===== src/rtl/get_val_pkg.sv =====
// Shared types, filter coefficients and constant-multiply helper for the
// 8-tap luma fractional-sample filter (get_val_mirror_add).
package get_val_pkg;

    typedef logic [7:0]  pixel_t;
    typedef logic [31:0] word_t;

    localparam int APPROX_BITS_DEFAULT = 4;

    localparam int COEF_A [8] = '{-1, 4, -10, 58, 17, -5, 1, 0};
    localparam int COEF_B [8] = '{-1, 4, -11, 40, 40, -11, 4, -1};
    localparam int COEF_C [8] = '{0, 1, -5, 17, 58, -10, 4, -1};

    // Set 0 = quarter (a), 1 = half (b), 2 = three-quarter (c).
    function automatic int coef_of(input int set, input int tap);
        case (set)
            0:       return COEF_A[tap];
            1:       return COEF_B[tap];
            default: return COEF_C[tap];
        endcase
    endfunction

    // Exact constant product: shift-and-add of |coef|, then two's-complement negate.
    function automatic word_t mul_const(input word_t d, input int coef);
        word_t acc;
        int    mag;
        acc = '0;
        mag = (coef < 0) ? -coef : coef;
        for (int k = 0; k < 8; k++) begin
            if (mag[k]) begin
                acc = acc + (d << k);
            end
        end
        if (coef < 0) begin
            acc = ~acc + word_t'(1);
        end
        return acc;
    endfunction

endpackage


===== src/rtl/mirror_add32.sv =====
// 32-bit ripple mirror adder; with MIRROR_APPROX_EN defined the low APPROX_BITS
// positions use the approximate cell (sum = b, carry-out = a).
module mirror_add32
    import get_val_pkg::*;
#(
    parameter int APPROX_BITS = APPROX_BITS_DEFAULT
) (
    input  logic [31:0] a,
    input  logic [31:0] b,
    output logic [31:0] sum
);

`ifdef MIRROR_APPROX_EN
    localparam int LOW_BITS = APPROX_BITS;
`else
    localparam int LOW_BITS = APPROX_BITS * 0;
`endif

    logic [32:0] carry;
    logic        unused_carry;

    assign carry[0]     = 1'b0;
    assign unused_carry = carry[32];

    genvar gi;
    generate
        for (gi = 0; gi < 32; gi++) begin : g_bit
            if (gi < LOW_BITS) begin : g_approx
                assign sum[gi]      = b[gi];
                assign carry[gi+1]  = a[gi];
            end else begin : g_exact
                assign sum[gi]      = a[gi] ^ b[gi] ^ carry[gi];
                assign carry[gi+1]  = (a[gi] & b[gi]) | (carry[gi] & (a[gi] ^ b[gi]));
            end
        end
    endgenerate

endmodule


===== src/rtl/get_val_mirror_add.sv =====
// 8-tap luma filter producing registered a/b/c sums through ordered mirror-adder
// trees. Approximate low adder bits are enabled by the MIRROR_APPROX_EN macro.
module get_val_mirror_add
    import get_val_pkg::*;
#(
    parameter int APPROX_BITS = APPROX_BITS_DEFAULT
) (
    input  logic             clock,
    input  logic             reset,
    input  logic [7:0][7:0]  data_buffer,
    output logic [31:0]      aValue,
    output logic [31:0]      bValue,
    output logic [31:0]      cValue
);

    word_t prod  [3][8];
    word_t lvl1  [3][4];
    word_t lvl2  [3][2];
    word_t total [3];
    word_t value_reg [3];

    genvar gi, gj;
    generate
        for (gi = 0; gi < 3; gi++) begin : g_set
            // Tap t reads data_buffer[7-t]: the oldest pixel meets coefficient 0.
            for (gj = 0; gj < 8; gj++) begin : g_tap
                assign prod[gi][gj] = mul_const(word_t'(data_buffer[7-gj]), coef_of(gi, gj));
            end

            for (gj = 0; gj < 4; gj++) begin : g_l1
                mirror_add32 #(.APPROX_BITS(APPROX_BITS)) u_add (
                    .a   (prod[gi][2*gj]),
                    .b   (prod[gi][2*gj+1]),
                    .sum (lvl1[gi][gj])
                );
            end

            for (gj = 0; gj < 2; gj++) begin : g_l2
                mirror_add32 #(.APPROX_BITS(APPROX_BITS)) u_add (
                    .a   (lvl1[gi][2*gj]),
                    .b   (lvl1[gi][2*gj+1]),
                    .sum (lvl2[gi][gj])
                );
            end

            mirror_add32 #(.APPROX_BITS(APPROX_BITS)) u_root (
                .a   (lvl2[gi][0]),
                .b   (lvl2[gi][1]),
                .sum (total[gi])
            );
        end
    endgenerate

    always_ff @(posedge clock) begin
        for (int k = 0; k < 3; k++) begin
            if (reset) begin
                value_reg[k] <= '0;
            end else begin
                value_reg[k] <= total[k];
            end
        end
    end

    assign aValue = value_reg[0];
    assign bValue = value_reg[1];
    assign cValue = value_reg[2];

endmodule


===== config.mk =====
export PLATFORM = ihp-sg13g2
export DESIGN_NAME = get_val_mirror_add
export DESIGN_NICKNAME = d
export VERILOG_FILES = /design/src/rtl/get_val_pkg.sv /design/src/rtl/mirror_add32.sv /design/src/rtl/get_val_mirror_add.sv
export SDC_FILE = /design/constraint.sdc
export NUM_CORES = 1
export LEC_CHECK = 0
export BUFFER_PORTS_ARGS = -buffer_cell sg13g2_buf_4
export CAP_MARGIN = 20
export CORE_MARGIN = 25
export CORE_UTILIZATION = 30
export DETAILED_ROUTE_END_ITERATION = 8
export GPL_ROUTABILITY_DRIVEN = 0
export PLACE_DENSITY_LB_ADDON = 0.3
export SLEW_MARGIN = 5
export SYNTH_ARGS = -nofsm -noshare
export SYNTH_HDL_FRONTEND = slang
export SYNTH_HIERARCHICAL = 1
export SYNTH_SLANG_ARGS = --single-unit

===== constraint.sdc =====
create_clock -name clock -period 28.9 [get_ports clock]
set_input_delay 7.225 -clock clock [delete_from_list [all_inputs] [get_ports clock]]
set_output_delay 7.225 -clock clock [all_outputs]
set_load 0.05 [all_outputs]

# ---- Word-level counts from Yosys, hierarchy flattened
# Memories as Yosys holds them, arrays and structs flattened.
# Index checks and enable logic that the tools add are counted.
dict set report word_totals {
  output_inout_bits 96
  reg_bits 0
  input_bits 66
  ramBits 96
  n_memories 1
  wordCells 2374
}
dict set report op_classes {
  mux 6
  add_sub_neg 26
  n_bitwise 2341
}
# name words word_bits rd rd_clocked_by_memory_dff wr line_no
set mem_list {}
lappend mem_list {value_reg 3 32 3 0 3 get_val_mirror_add.sv:20} ;# word_t value_reg [3];
# operator count
set op_table {}
lappend op_table {{1-bit bitwise XOR} 861}
lappend op_table {{1-bit bitwise AND} 837}
lappend op_table {{1-bit bitwise OR} 421}
lappend op_table {{32-bit by 1-bit adder with 32-bit output (second input constant)} 8}
lappend op_table {{12-bit inverter with 32-bit output} 4}
lappend op_table {{32-bit two-way mux} 3}
lappend op_table {{11-bit inverter with 32-bit output} 2}
lappend op_table {{8-bit inverter with 32-bit output} 2}
lappend op_table {{1-bit bitwise XOR (first input constant)} 55}
lappend op_table {{1-bit bitwise XOR (second input constant)} 55}
lappend op_table {{1-bit bitwise AND (first input constant)} 52}
lappend op_table {{1-bit bitwise AND (second input constant)} 52}
lappend op_table {{9-bit by 11-bit adder with 12-bit output} 4}
lappend op_table {{11-bit by 13-bit adder with 14-bit output} 2}
lappend op_table {{13-bit by 13-bit adder with 14-bit output} 2}
lappend op_table {{12-bit by 12-bit adder with 13-bit output} 2}
lappend op_table {{8-bit by 12-bit adder with 13-bit output} 2}
lappend op_table {{10-bit by 11-bit adder with 12-bit output} 2}
lappend op_table {{8-bit by 10-bit adder with 11-bit output} 2}
lappend op_table {{8-bit by 9-bit adder with 10-bit output} 2}
lappend op_table {{1-bit two-way mux} 3}

# ---- Logic depth before layout (Yosys ltp)
# Gate-level depths: netlist of run 1.
dict set report depth {
  ltp_word 71
  depth_mapped 45
  mapped_depth_nobuf 41
}

# ---- Cells and area by module
# The synthesis of run 1 kept the hierarchy.
# module seq_area_each_um2 instances area_each_um2 cells_each
set modules_own_cells {}
lappend modules_own_cells {mirror_add32 0.0 21 2897.4 281}
lappend modules_own_cells {get_val_mirror_add 4702.9 1 14553.9 1087}

# ---- Worst setup path after synthesis of run 1
# Ideal clock, no wire load.
dict set report synth_path {
  path_kind {input-to-reg}
  from {input data_buffer[57] (netlist name)}
  to {memory value_reg[0][31] (netlist name)}
  required_ns 28.776
  slack_ns 13.714
  setup_ns 0.124
  t_arrival_ns 15.062
  cell_stages 37
  path_buffers 1
  cell_sequence {nor2_1 nand2b_1 nor3_1 nor2b_1 nor2b_1 nand2b_1 o21ai_1 a21oi_1 o21ai_1 and2_1 nand3_1 a221oi_1 or2_1 a221oi_1 nor3_1 xnor2_1 nand2_1 nand3_1 a21o_1 nor4_1 a221oi_1 buf_4 nand2_1 a21oi_1 xnor2_1 nand2_1 a21oi_1 a22oi_1 a21o_1 nor3_1 o21ai_1 a22oi_1 or3_2 a21o_1 a22oi_1 nor4_2 nor2b_1}
}
# item line_no
set synth_lines {}
lappend synth_lines {{from (decl)} get_val_mirror_add.sv:10} ;# input logic [7:0][7:0] data_buffer,
lappend synth_lines {{to (decl)} get_val_mirror_add.sv:20}

==> run_results.csv, run 1 <==
group,metric,value,unit
sta,max_slew_margin,0.6115,
critical_path,cp-start-kind,"input pin",
yosys,synth.most_common_cell,"xnor2_1",
layout,area_growth,20.67,%
sta,tightest_slew,0.9742,ns
yosys,mappedNetlistArea,75400,um2
clocking,cts_max_path_buffers,2,
yosys,yosysTopAreaCell,"xnor2_1",
placed_design,dpl_worst_slack,14.87,ns
critical_path,cpLargestDelayFamily,"compound AO/OA/AOI/OAI gates",
yosys,synth_area_leaders,"xnor2_1 18%, xor2_1 9.5%, nand2_1 8.4%",
critical_path,crit_fanout,8,
clocking,hold_buffers,0,
clocking,clock-sinks,96,
route,ant_nets,0,
critical_path,worstPathRequired,29.04,ns
yosys,ys_top_cells_by_count,"914 x xnor2_1, 869 x nand2_1, 765 x nor2_1, 578 x o21ai_1, 559 x a21oi_1",
sta,layout_min_cycle_time,13.83,ns
route,drt-initial-drc-count,2761,
route,wl_per_cell,19.78,um
clocking,cts-htree-levels,4,
floorplanning,die_y,551.3,um
global_routing,grt_start_max_net_pins,17,
layout,finish.utilization,0.3643,
critical_path,endpoint_kind,"flip-flop",
sta,final.setup.worst_slack,15.07,ns
critical_path,crit_type,"in2reg",
sta,finalSetupViolCount,0,
critical_path,arrival,13.97,ns
placed_design,dpl.hpwl,153.6,mm
clocking,cts_setup_buffers,0,
route,dr.pass1.iters,5,
critical_path,critPathBufInv,4,
global_routing,grt_pass1_wl,278.0,mm
min_path,hp-class,"in2reg",
run,maxCapViolations,0,
clocking,path_clk_slew,0.03,ns
clocking,cts_tree,"done",
yosys,synth_top_area_frac,0.1760,
clocking,cts_buffers,17,
sta,rsz0062_at_grt,"false",
sta,slew_violations,0,
floorplanning,num_rows,132,
critical_path,max_stage_delay,0.73,ns
floorplanning,core,249800,um2
power,p_leak,10130,nW
global_routing,grt.overflow.total,0,
yosys,synthCells,6988,
global_routing,grt_pass1_vias,45099,
sta,tns,0,ns
power,ir_worst_vdd,2.602,mV
yosys,seq_area_frac_synth,0.06237,
clocking,ctsRootBufferMaster,"buf_16",
route,vias_per_cell,5.374,
placed_design,place.port_buffers,161,
layout,nNetsFinal,9017,
layout,regArea,4703,um2
yosys,synth_cell_types,42,
yosys,yosysWarnings,24,
power,powerDensity,33.97,nW/um2
layout,largest_register_ffs,96,
sta,drv_fanout,1,
critical_path,slowest_stage,"a221oi_1",
sta,timing.final.crit_share,0.4785,
sta,final-hold-violation-count,0,
yosys,syn_area_per_cell,10.79,um2
outcome,outcome,"finished, violations left",
sta,fmax,72.32,MHz
yosys,ys_seq_elements,96,
outcome,failed_checks,"fanout limit",
clocking,cts_resized,0,
power,p_total,3.091,mW
floorplanning,nWellTaps,0,
layout,multi_input_area,67560,um2
yosys,ys.flop_type,"dfrbpq_1",
layout,fillers,17101,
floorplanning,fp.dieArea,304000,um2
layout,drive_above_1_share,0.04023,
route,drc,0,
route,num_vias,48093,
floorplanning,io_pins,162,
floorplanning,start_util,0.3019,
global_routing,antenna_found_initial,1,
layout,antenna_cells,0,
route,wl,177.0,mm
global_routing,grt_usage,0.07383,
floorplanning,die_w,551.3,um
-- per-stage QoR --
| stage | hold WS, ns | cell area, um2 | instances |
|---|---|---|---|
| 5_1_grt | 7.013 | 90990 | 8949 |
| 3_3_place_gp | 7.449 | 90220 | 8932 |
| 6_report | 7.158 | 90990 | 8949 |
| 4_1_cts | 7.038 | 90990 | 8949 |
| 3_5_place_dp | 7.447 | 90220 | 8932 |
| 2_1_floorplan | 7.484 | 86900 | 8572 |
-- power by group --
part | switching [mW] | internal [mW] | total (mW)
clock | 0.0523 | 0.0852 | 0.146
combinational | 1.58 | 1.06 | 2.64
sequential | 0.0136 | 0.295 | 0.308
total | 1.64 | 1.44 | 3.09
-- path summary, 6_finish.rpt --
kind,from,cells past startpoint,end
setup / recovery,data_buffer[45],43,value_reg[1][31]$_SDFF_PP0_
hold / removal,reset,2,value_reg[0][26]$_SDFF_PP0_
-- layer usage --
layer / share of wire / vias to the layer above / track usage / wire (um)
Metal1: - / 26438 / - / -
Metal2: 0.56 / 20533 / 0.1919 / 98950
Metal3: 0.40 / 1112 / 0.1099 / 71310
Metal4: 0.038 / 10 / 0.001325 / 6739
Metal5: 0.00025 / - / 0 / 45
-- cell usage in the layout (no fill, tap or decap), drive strengths merged --
| master | n |
|---|---|
| and2 | 203 |
| xor2 | 495 |
| a221oi | 232 |
| a21oi | 603 |
| and3 | 85 |
| nor2b | 179 |
| dfrbpq | 96 |
| nand3 | 231 |
| or3 | 68 |
| or2 | 285 |
| and4 | 1 |
| mux4 | 1 |
| xnor2 | 914 |
| o21ai | 578 |
| or4 | 25 |
| nand2 | 869 |
| a21o | 248 |
| nor2 | 787 |
| tiehi | 96 |
| nand3b | 48 |
| nand4 | 46 |
| a22oi | 115 |
| nand2b | 73 |
| nor4 | 91 |
| tielo | 1490 |
| buf | 495 |
| inv | 330 |
| nor3 | 254 |
| mux2 | 11 |
-- cell type report --
type | count | share of cell area
Clock buffer | 17 | 0.008474
Inverter | 330 | 0.01988
Multi-Input combinational cell | 6442 | 0.7425
Sequential cell | 96 | 0.05168
Tie cell | 1586 | 0.1265
Timing Repair Buffer | 478 | 0.05097
-- logic make-up (layout without fill, tap and decap cells) --
| group | after synthesis | in the layout | synth area share |
|---|---|---|---|
| and+or+nand+nor | 3245 | 3245 | 0.3733 |
| AOI/OAI and AO/OA | 1776 | 1776 | 0.2483 |
| xor gates and xnor gates | 1409 | 1409 | 0.2712 |
| buffers and inverters | 448 | 825 | 0.04144 |
| DFF | 96 | 96 | 0.06237 |
| muxes | 12 | 12 | 0.003152 |
| other | 2 | 1586 | 0.0001925 |
No activity file was read; power rests on OpenSTA's default activity.
==> run 2: changes to the inputs <==
Clock period 28.9 ns to 11.75 ns, I/O delays scaled along.
==> run 2 against run 1 <==
Largest power group unchanged; highest routed layer unchanged; final cell count about the same; sequential share of layout area about the same; the flow still finishes with violations (fanout limit); utilization about the same; wire length down 0.46%; non-clock buffer count down 2; critical path depth unchanged; critical path type unchanged; clock-buffer cell count unchanged; global-route usage about the same; critical endpoint is now value_reg[0][31]$_SDFF_PP0_; total power up 150%; sequential power up 150%; via count down 0.68%.
==> run_results.csv, run 2 (synthesis results as in run 1) <==
group,metric,value,unit
outcome,outcome,"finished, violations left",
outcome,failed_checks,"fanout limit",
critical_path,endpoint_kind,"flip-flop",
global_routing,grt_pass1_vias,45105,
route,wl_per_cell,19.70,um
clocking,cts_setup_buffers,0,
min_path,hp-class,"in2reg",
floorplanning,die_y,551.3,um
sta,rsz0062_at_grt,"false",
layout,largest_register_ffs,96,
sta,layout_min_cycle_time,9.460,ns
global_routing,grt.overflow.total,0,
sta,max_slew_margin,0.5644,
floorplanning,nWellTaps,0,
clocking,cts-htree-levels,4,
clocking,cts_max_path_buffers,2,
global_routing,grt_pass1_wl,278.9,mm
placed_design,place.port_buffers,161,
min_path,min_from,"reset",
run,maxCapViolations,0,
critical_path,max_stage_delay,0.53,ns
sta,tightest_slew,1.092,ns
power,p_total,7.588,mW
power,p_leak,10130,nW
clocking,clock-sinks,96,
route,ant_nets,0,
clocking,cts_tree,"done",
critical_path,slowest_stage,"a221oi_1",
layout,nNetsFinal,9015,
global_routing,grt_usage,0.07387,
route,wl,176.2,mm
layout,drive_above_1_share,0.04024,
clocking,cts_buffers,17,
placed_design,dpl.hpwl,153.1,mm
floorplanning,io_pins,162,
critical_path,arrival,9.60,ns
layout,layout_commonest_cell,"tielo",
route,drc,0,
route,num_vias,47767,
clocking,hold_buffers,0,
global_routing,antenna_found_initial,1,
layout,final_cell_mix,"1,490 x tielo, 914 x xnor2_1, 869 x nand2_1, 765 x nor2_1, 578 x o21ai_1",
placed_design,dpl_worst_slack,2.084,ns
layout,fillers,17109,
power,powerDensity,83.40,nW/um2
route,vias_per_cell,5.339,
clocking,ctsRootBufferMaster,"buf_16",
power,ir_worst_vdd,5.999,mV
critical_path,worstPathRequired,11.89,ns
floorplanning,num_rows,132,
min_path,min_path_cells,2,
clocking,path_clk_slew,0.03,ns
route,drt-initial-drc-count,2841,
critical_path,cpMostUsedCell,"o21ai_1",
layout,area_growth,20.66,%
sta,final-hold-violation-count,0,
sta,fmax,105.7,MHz
sta,timing.final.crit_share,0.8051,
critical_path,cp-start-kind,"input pin",
floorplanning,start_util,0.3019,
sta,final.setup.worst_slack,2.290,ns
layout,antenna_cells,0,
sta,slew_violations,0,
sta,tns,0,ns
min_path,hold_end,"value_reg[0][26]$_SDFF_PP0_",
critical_path,crit_fanout,8,
floorplanning,die_w,551.3,um
global_routing,grt_start_max_net_pins,17,
clocking,cts_resized,0,
sta,drv_fanout,1,
critical_path,crit_type,"in2reg",
sta,finalSetupViolCount,0,
floorplanning,core,249800,um2
critical_path,crit_path_start,"data_buffer[44]",
floorplanning,fp.dieArea,304000,um2
route,dr.pass1.iters,5,
[run 2: cell types whose count changed in the layout (fill, tap and decap cells not counted)]
| cell | delta |
|---|---|
| buf_1 | -2 |
[run 2: layout make-up]
type,instances,area [um2],area share
Sequential cell,96,4703,0.05169
Timing Repair Buffer,476,4623,0.05081
Inverter,330,1809,0.01988
Multi-Input combinational cell,6442,67560,0.7426
Clock buffer,17,771.1,0.008476
Tie cell,1586,11510,0.1265
[run 2: power by group]
| group | switching (mW) | internal [mW] |
|---|---|---|
| clock network | 0.130 | 0.209 |
| logic | 3.88 | 2.60 |
| registers | 0.0328 | 0.725 |
[run 2: per-stage QoR]
| stage | cells | utilization | instance area [um2] | hold WS [ns] |
|---|---|---|---|---|
| after global routing | 8947 | 0.3642 | 90980 | 2.749 |
| after CTS | 8947 | 0.3642 | 90980 | 2.782 |
| final | 8947 | 0.3642 | 90980 | 2.866 |
| after detailed placement | 8930 | 0.3611 | 90210 | 3.158 |
| after floorplan | 8572 | - | 86900 | 3.197 |
| after global placement | 8930 | 0.3611 | 90210 | 3.160 |
[run 2: critical path, delay by kind of cell]
family | cells | cell delay [ns]
and+or+nand+nor | 13 | 1.57
buffers and inverters | 5 | 0.67
xor gates and xnor gates | 4 | 0.95
AOI/OAI and AO/OA | 21 | 3.47
[run 2: how the worst max path moves through the flow]
stage | endpoint | slack, ns | cells after the start
6_report | value_reg[0][31]$_SDFF_PP0_ | 2.29 | 43
3_3_place_gp | value_reg[0][31]$_SDFF_PP0_ | 2.21 | 43
2_1_floorplan | value_reg[0][31]$_SDFF_PP0_ | 0.85 | 37
4_1_cts | value_reg[1][31]$_SDFF_PP0_ | 2.43 | 42
5_1_grt | value_reg[1][31]$_SDFF_PP0_ | 1.68 | 42
3_5_place_dp | value_reg[0][31]$_SDFF_PP0_ | 2.08 | 43
[run 2: routing by layer]
| layer | vias up | wire length (um) | part of all wire | track usage |
|---|---|---|---|---|
| Metal1 | 26447 | - | - | - |
| Metal3 | 1034 | 70780 | 0.40 | 0.1099 |
| Metal2 | 20280 | 98880 | 0.56 | 0.1923 |
| Metal4 | 6 | 6450 | 0.037 | 0.001041 |
| Metal5 | - | 113 | 0.00064 | 0 |
==> run 3: changes to the inputs <==
Settings changed: ABC_AREA set to 1.
Clock period 11.75 ns to 9.2 ns, I/O delays scaled along.
==> run 3 against run 2 <==
The flow still finishes with violations (fanout limit); synthesized area shrank 34%; synthesized cell count fell by 40%; clock power increased by 25%; total power increased by 18%; die area fell by 31%; combinational power is 16% higher; via count down 53%; first-iteration DRC count down 76%; global-route usage fell by 2.1 points.
==> run_results.csv, run 3 <==
group,metric,value,unit
power,powerDensity,152.2,nW/um2
floorplanning,num_rows,107,
layout,drive_above_1_share,0.2808,
layout,layout_commonest_cell,"xor2_1",
critical_path,crit_type,"in2reg",
critical_path,slowest_stage,"xor2_1",
global_routing,grt_usage,0.05281,
critical_path,arrival,7.45,ns
global_routing,grt.overflow.total,0,
clocking,cts_tree,"done",
global_routing,grt_start_max_net_pins,17,
floorplanning,io_pins,162,
clocking,ctsRootBufferMaster,"buf_16",
clocking,path_clk_slew,0.03,ns
sta,fmax,136.5,MHz
outcome,outcome,"finished, violations left",
global_routing,grt_pass1_wl,134.5,mm
global_routing,antenna_found_initial,0,
critical_path,cp-start-kind,"input pin",
clocking,hold_buffers,0,
min_path,min_from,"reset",
yosys,synth_top_area_frac,0.3754,
yosys,synthCells,4179,
yosys,ys.flop_type,"dfrbpq_1",
route,vias_per_cell,4.386,
yosys,syn_area_per_cell,11.96,um2
sta,max_slew_margin,0.8804,
sta,tns,0,ns
min_path,min_path_cells,2,
route,drt-initial-drc-count,696,
placed_design,dpl-instance-area,57890,um2
critical_path,worstPathRequired,9.32,ns
placed_design,place.port_buffers,161,
sta,holdWs,2.213,ns
sta,layout_min_cycle_time,7.325,ns
outcome,failed_checks,"fanout limit",
global_routing,grt_pass1_vias,22890,
critical_path,crit_fanout,8,
layout,fillers,11140,
power,p_leak,6871,nW
layout,final_cell_mix,"1,293 x xor2_1, 1,225 x nand2_2, 839 x nand2_1, 642 x tielo, 161 x buf_4",
layout,largest_register_ffs,96,
power,ir_worst_vdd,33.24,mV
layout,nNetsFinal,5218,
sta,rsz0062_at_grt,"false",
sta,tightest_slew,0.2999,ns
sta,final-hold-violation-count,0,
clocking,cts_max_path_buffers,2,
min_path,hp-class,"in2reg",
route,ant_nets,0,
layout,finalNonFillerCells,5150,
power,swShare,0.4882,
clocking,clock-sinks,96,
power,p_total,8.930,mW
min_path,hold_end,"value_reg[2][20]$_SDFF_PP0_",
yosys,yosysWarnings,24,
floorplanning,die_w,458.2,um
floorplanning,start_util,0.3033,
route,num_vias,22589,
route,dr.pass1.iters,4,
sta,timing.final.crit_share,0.7962,
floorplanning,nWellTaps,0,
sta,finalSetupViolCount,0,
clocking,cts_buffers,17,
yosys,ys_top_cells_by_count,"1,293 x xor2_1, 1,225 x nand2_2, 839 x nand2_1, 143 x nor2b_1, 132 x xnor2_1",
route,wl_per_cell,16.40,um
yosys,synth_cell_types,35,
yosys,mappedNetlistArea,50000,um2
run,maxCapViolations,0,
route,wl,84.45,mm
critical_path,critPathBufInv,4,
yosys,synth_area_leaders,"xor2_1 38%, nand2_2 27%, nand2_1 12%",
placed_design,dpl.hpwl,75.13,mm
clocking,cts-htree-levels,4,
route,drc,0,
clocking,cts_setup_buffers,0,
clocking,cts_resized,0,
yosys,yosysTopAreaCell,"xor2_1",
critical_path,cpLargestDelayFamily,"simple AND/OR/NAND/NOR gates",
floorplanning,die_y,458.2,um
yosys,seq_area_frac_synth,0.09406,
power,power.switching,4.359,mW
power,seq_power_share,0.112,
critical_path,endpoint_kind,"flip-flop",
critical_path,max_stage_delay,0.20,ns
power,internal_power,4.564,mW
power,p_clk_frac,0.049,
floorplanning,core,164800,um2
yosys,synth.most_common_cell,"xor2_1",
layout,area_growth,17.34,%
placed_design,dp.cells,5133,
power,power_frac_comb,0.840,
layout,antenna_cells,0,
critical_path,cpMostUsedCell,"nand2_2",
floorplanning,fp.dieArea,210000,um2
sta,drv_fanout,1,
sta,slew_violations,0,
layout,fin_area,58670,um2
yosys,ys_seq_elements,96,
## run 3: cell types whose count changed in the layout (fill, tap and decap cells not counted), moves of 229 or more
| cell | delta |
|---|---|
| o21ai_1 | -513 |
| nand2_2 | +1225 |
| xnor2_1 | -782 |
| a21oi_1 | -512 |
| or2_1 | -262 |
| nor2_1 | -712 |
| a221oi_1 | -229 |
| tielo | -848 |
| xor2_1 | +798 |
| a21o_1 | -241 |
## run 3: cell families (layout without fill, tap and decap cells)
logic type	after synthesis	count (layout)	synth area share
and+or+nand+nor	2378	2378	0.4449
xor gates and xnor gates	1425	1425	0.4137
buffers and inverters	149	384	0.02221
AOI/OAI and AO/OA	128	128	0.02449
DFF	96	96	0.09406
other	2	738	0.0002903
muxes	1	1	0.0003629
## run 3: final cells by class
class / instances / area (um2) / share of cell area
Tie cell: 738 / 5356 / 0.09130
Inverter: 112 / 645.9 / 0.01101
Clock buffer: 17 / 771.1 / 0.01314
Timing Repair Buffer: 255 / 3019 / 0.05146
Sequential cell: 96 / 4703 / 0.08017
Multi-Input combinational cell: 3932 / 44170 / 0.7529
## run 3: metal layers
| layer | vias up | share of wire | track usage | wire [um] |
|---|---|---|---|---|
| Metal1 | 13935 | - | - | - |
| Metal2 | 8554 | 0.57 | 0.1269 | 47820 |
| Metal5 | - | 0 | 0 | 0 |
| Metal4 | 0 | 0.0076 | 0 | 639 |
| Metal3 | 100 | 0.43 | 0.08780 | 35990 |
## run 3: power groups by stage
stage / Clock [mW] / Combinational, mW / Sequential, mW
2_1_floorplan: 0 / 5.75 / 1.25
3_3_place_gp: 0 / 7.63 / 1.00
3_5_place_dp: 0 / 7.66 / 1.01
4_1_cts: 0.453 / 7.70 / 1.00
5_1_grt: 0.477 / 8.38 / 1.01
6_report: 0.435 / 7.50 / 0.998
## run 3: worst max-delay path by stage
stage                          startpoint                          end  slack (ns)  depth (start not counted)
after CTS                 data_buffer[40]  value_reg[2][31]$_SDFF_PP0_        1.88                         68
after global placement    data_buffer[40]  value_reg[2][31]$_SDFF_PP0_        1.68                         68
after detailed placement  data_buffer[40]  value_reg[2][31]$_SDFF_PP0_        1.58                         68
after floorplan           data_buffer[57]  value_reg[0][31]$_SDFF_PP0_        0.76                         61
after global routing      data_buffer[40]  value_reg[1][31]$_SDFF_PP0_        1.26                         67
final                     data_buffer[40]  value_reg[2][31]$_SDFF_PP0_        1.87                         67
## run 3: per-stage QoR
| step | setup slack [ns] | utilization |
|---|---|---|
| after floorplan | 0.7582 | - |
| after global placement | 1.682 | 0.3512 |
| after detailed placement | 1.583 | 0.3512 |
| after CTS | 1.884 | 0.3559 |
| after global routing | 1.259 | 0.3559 |
| final | 1.875 | 0.3559 |
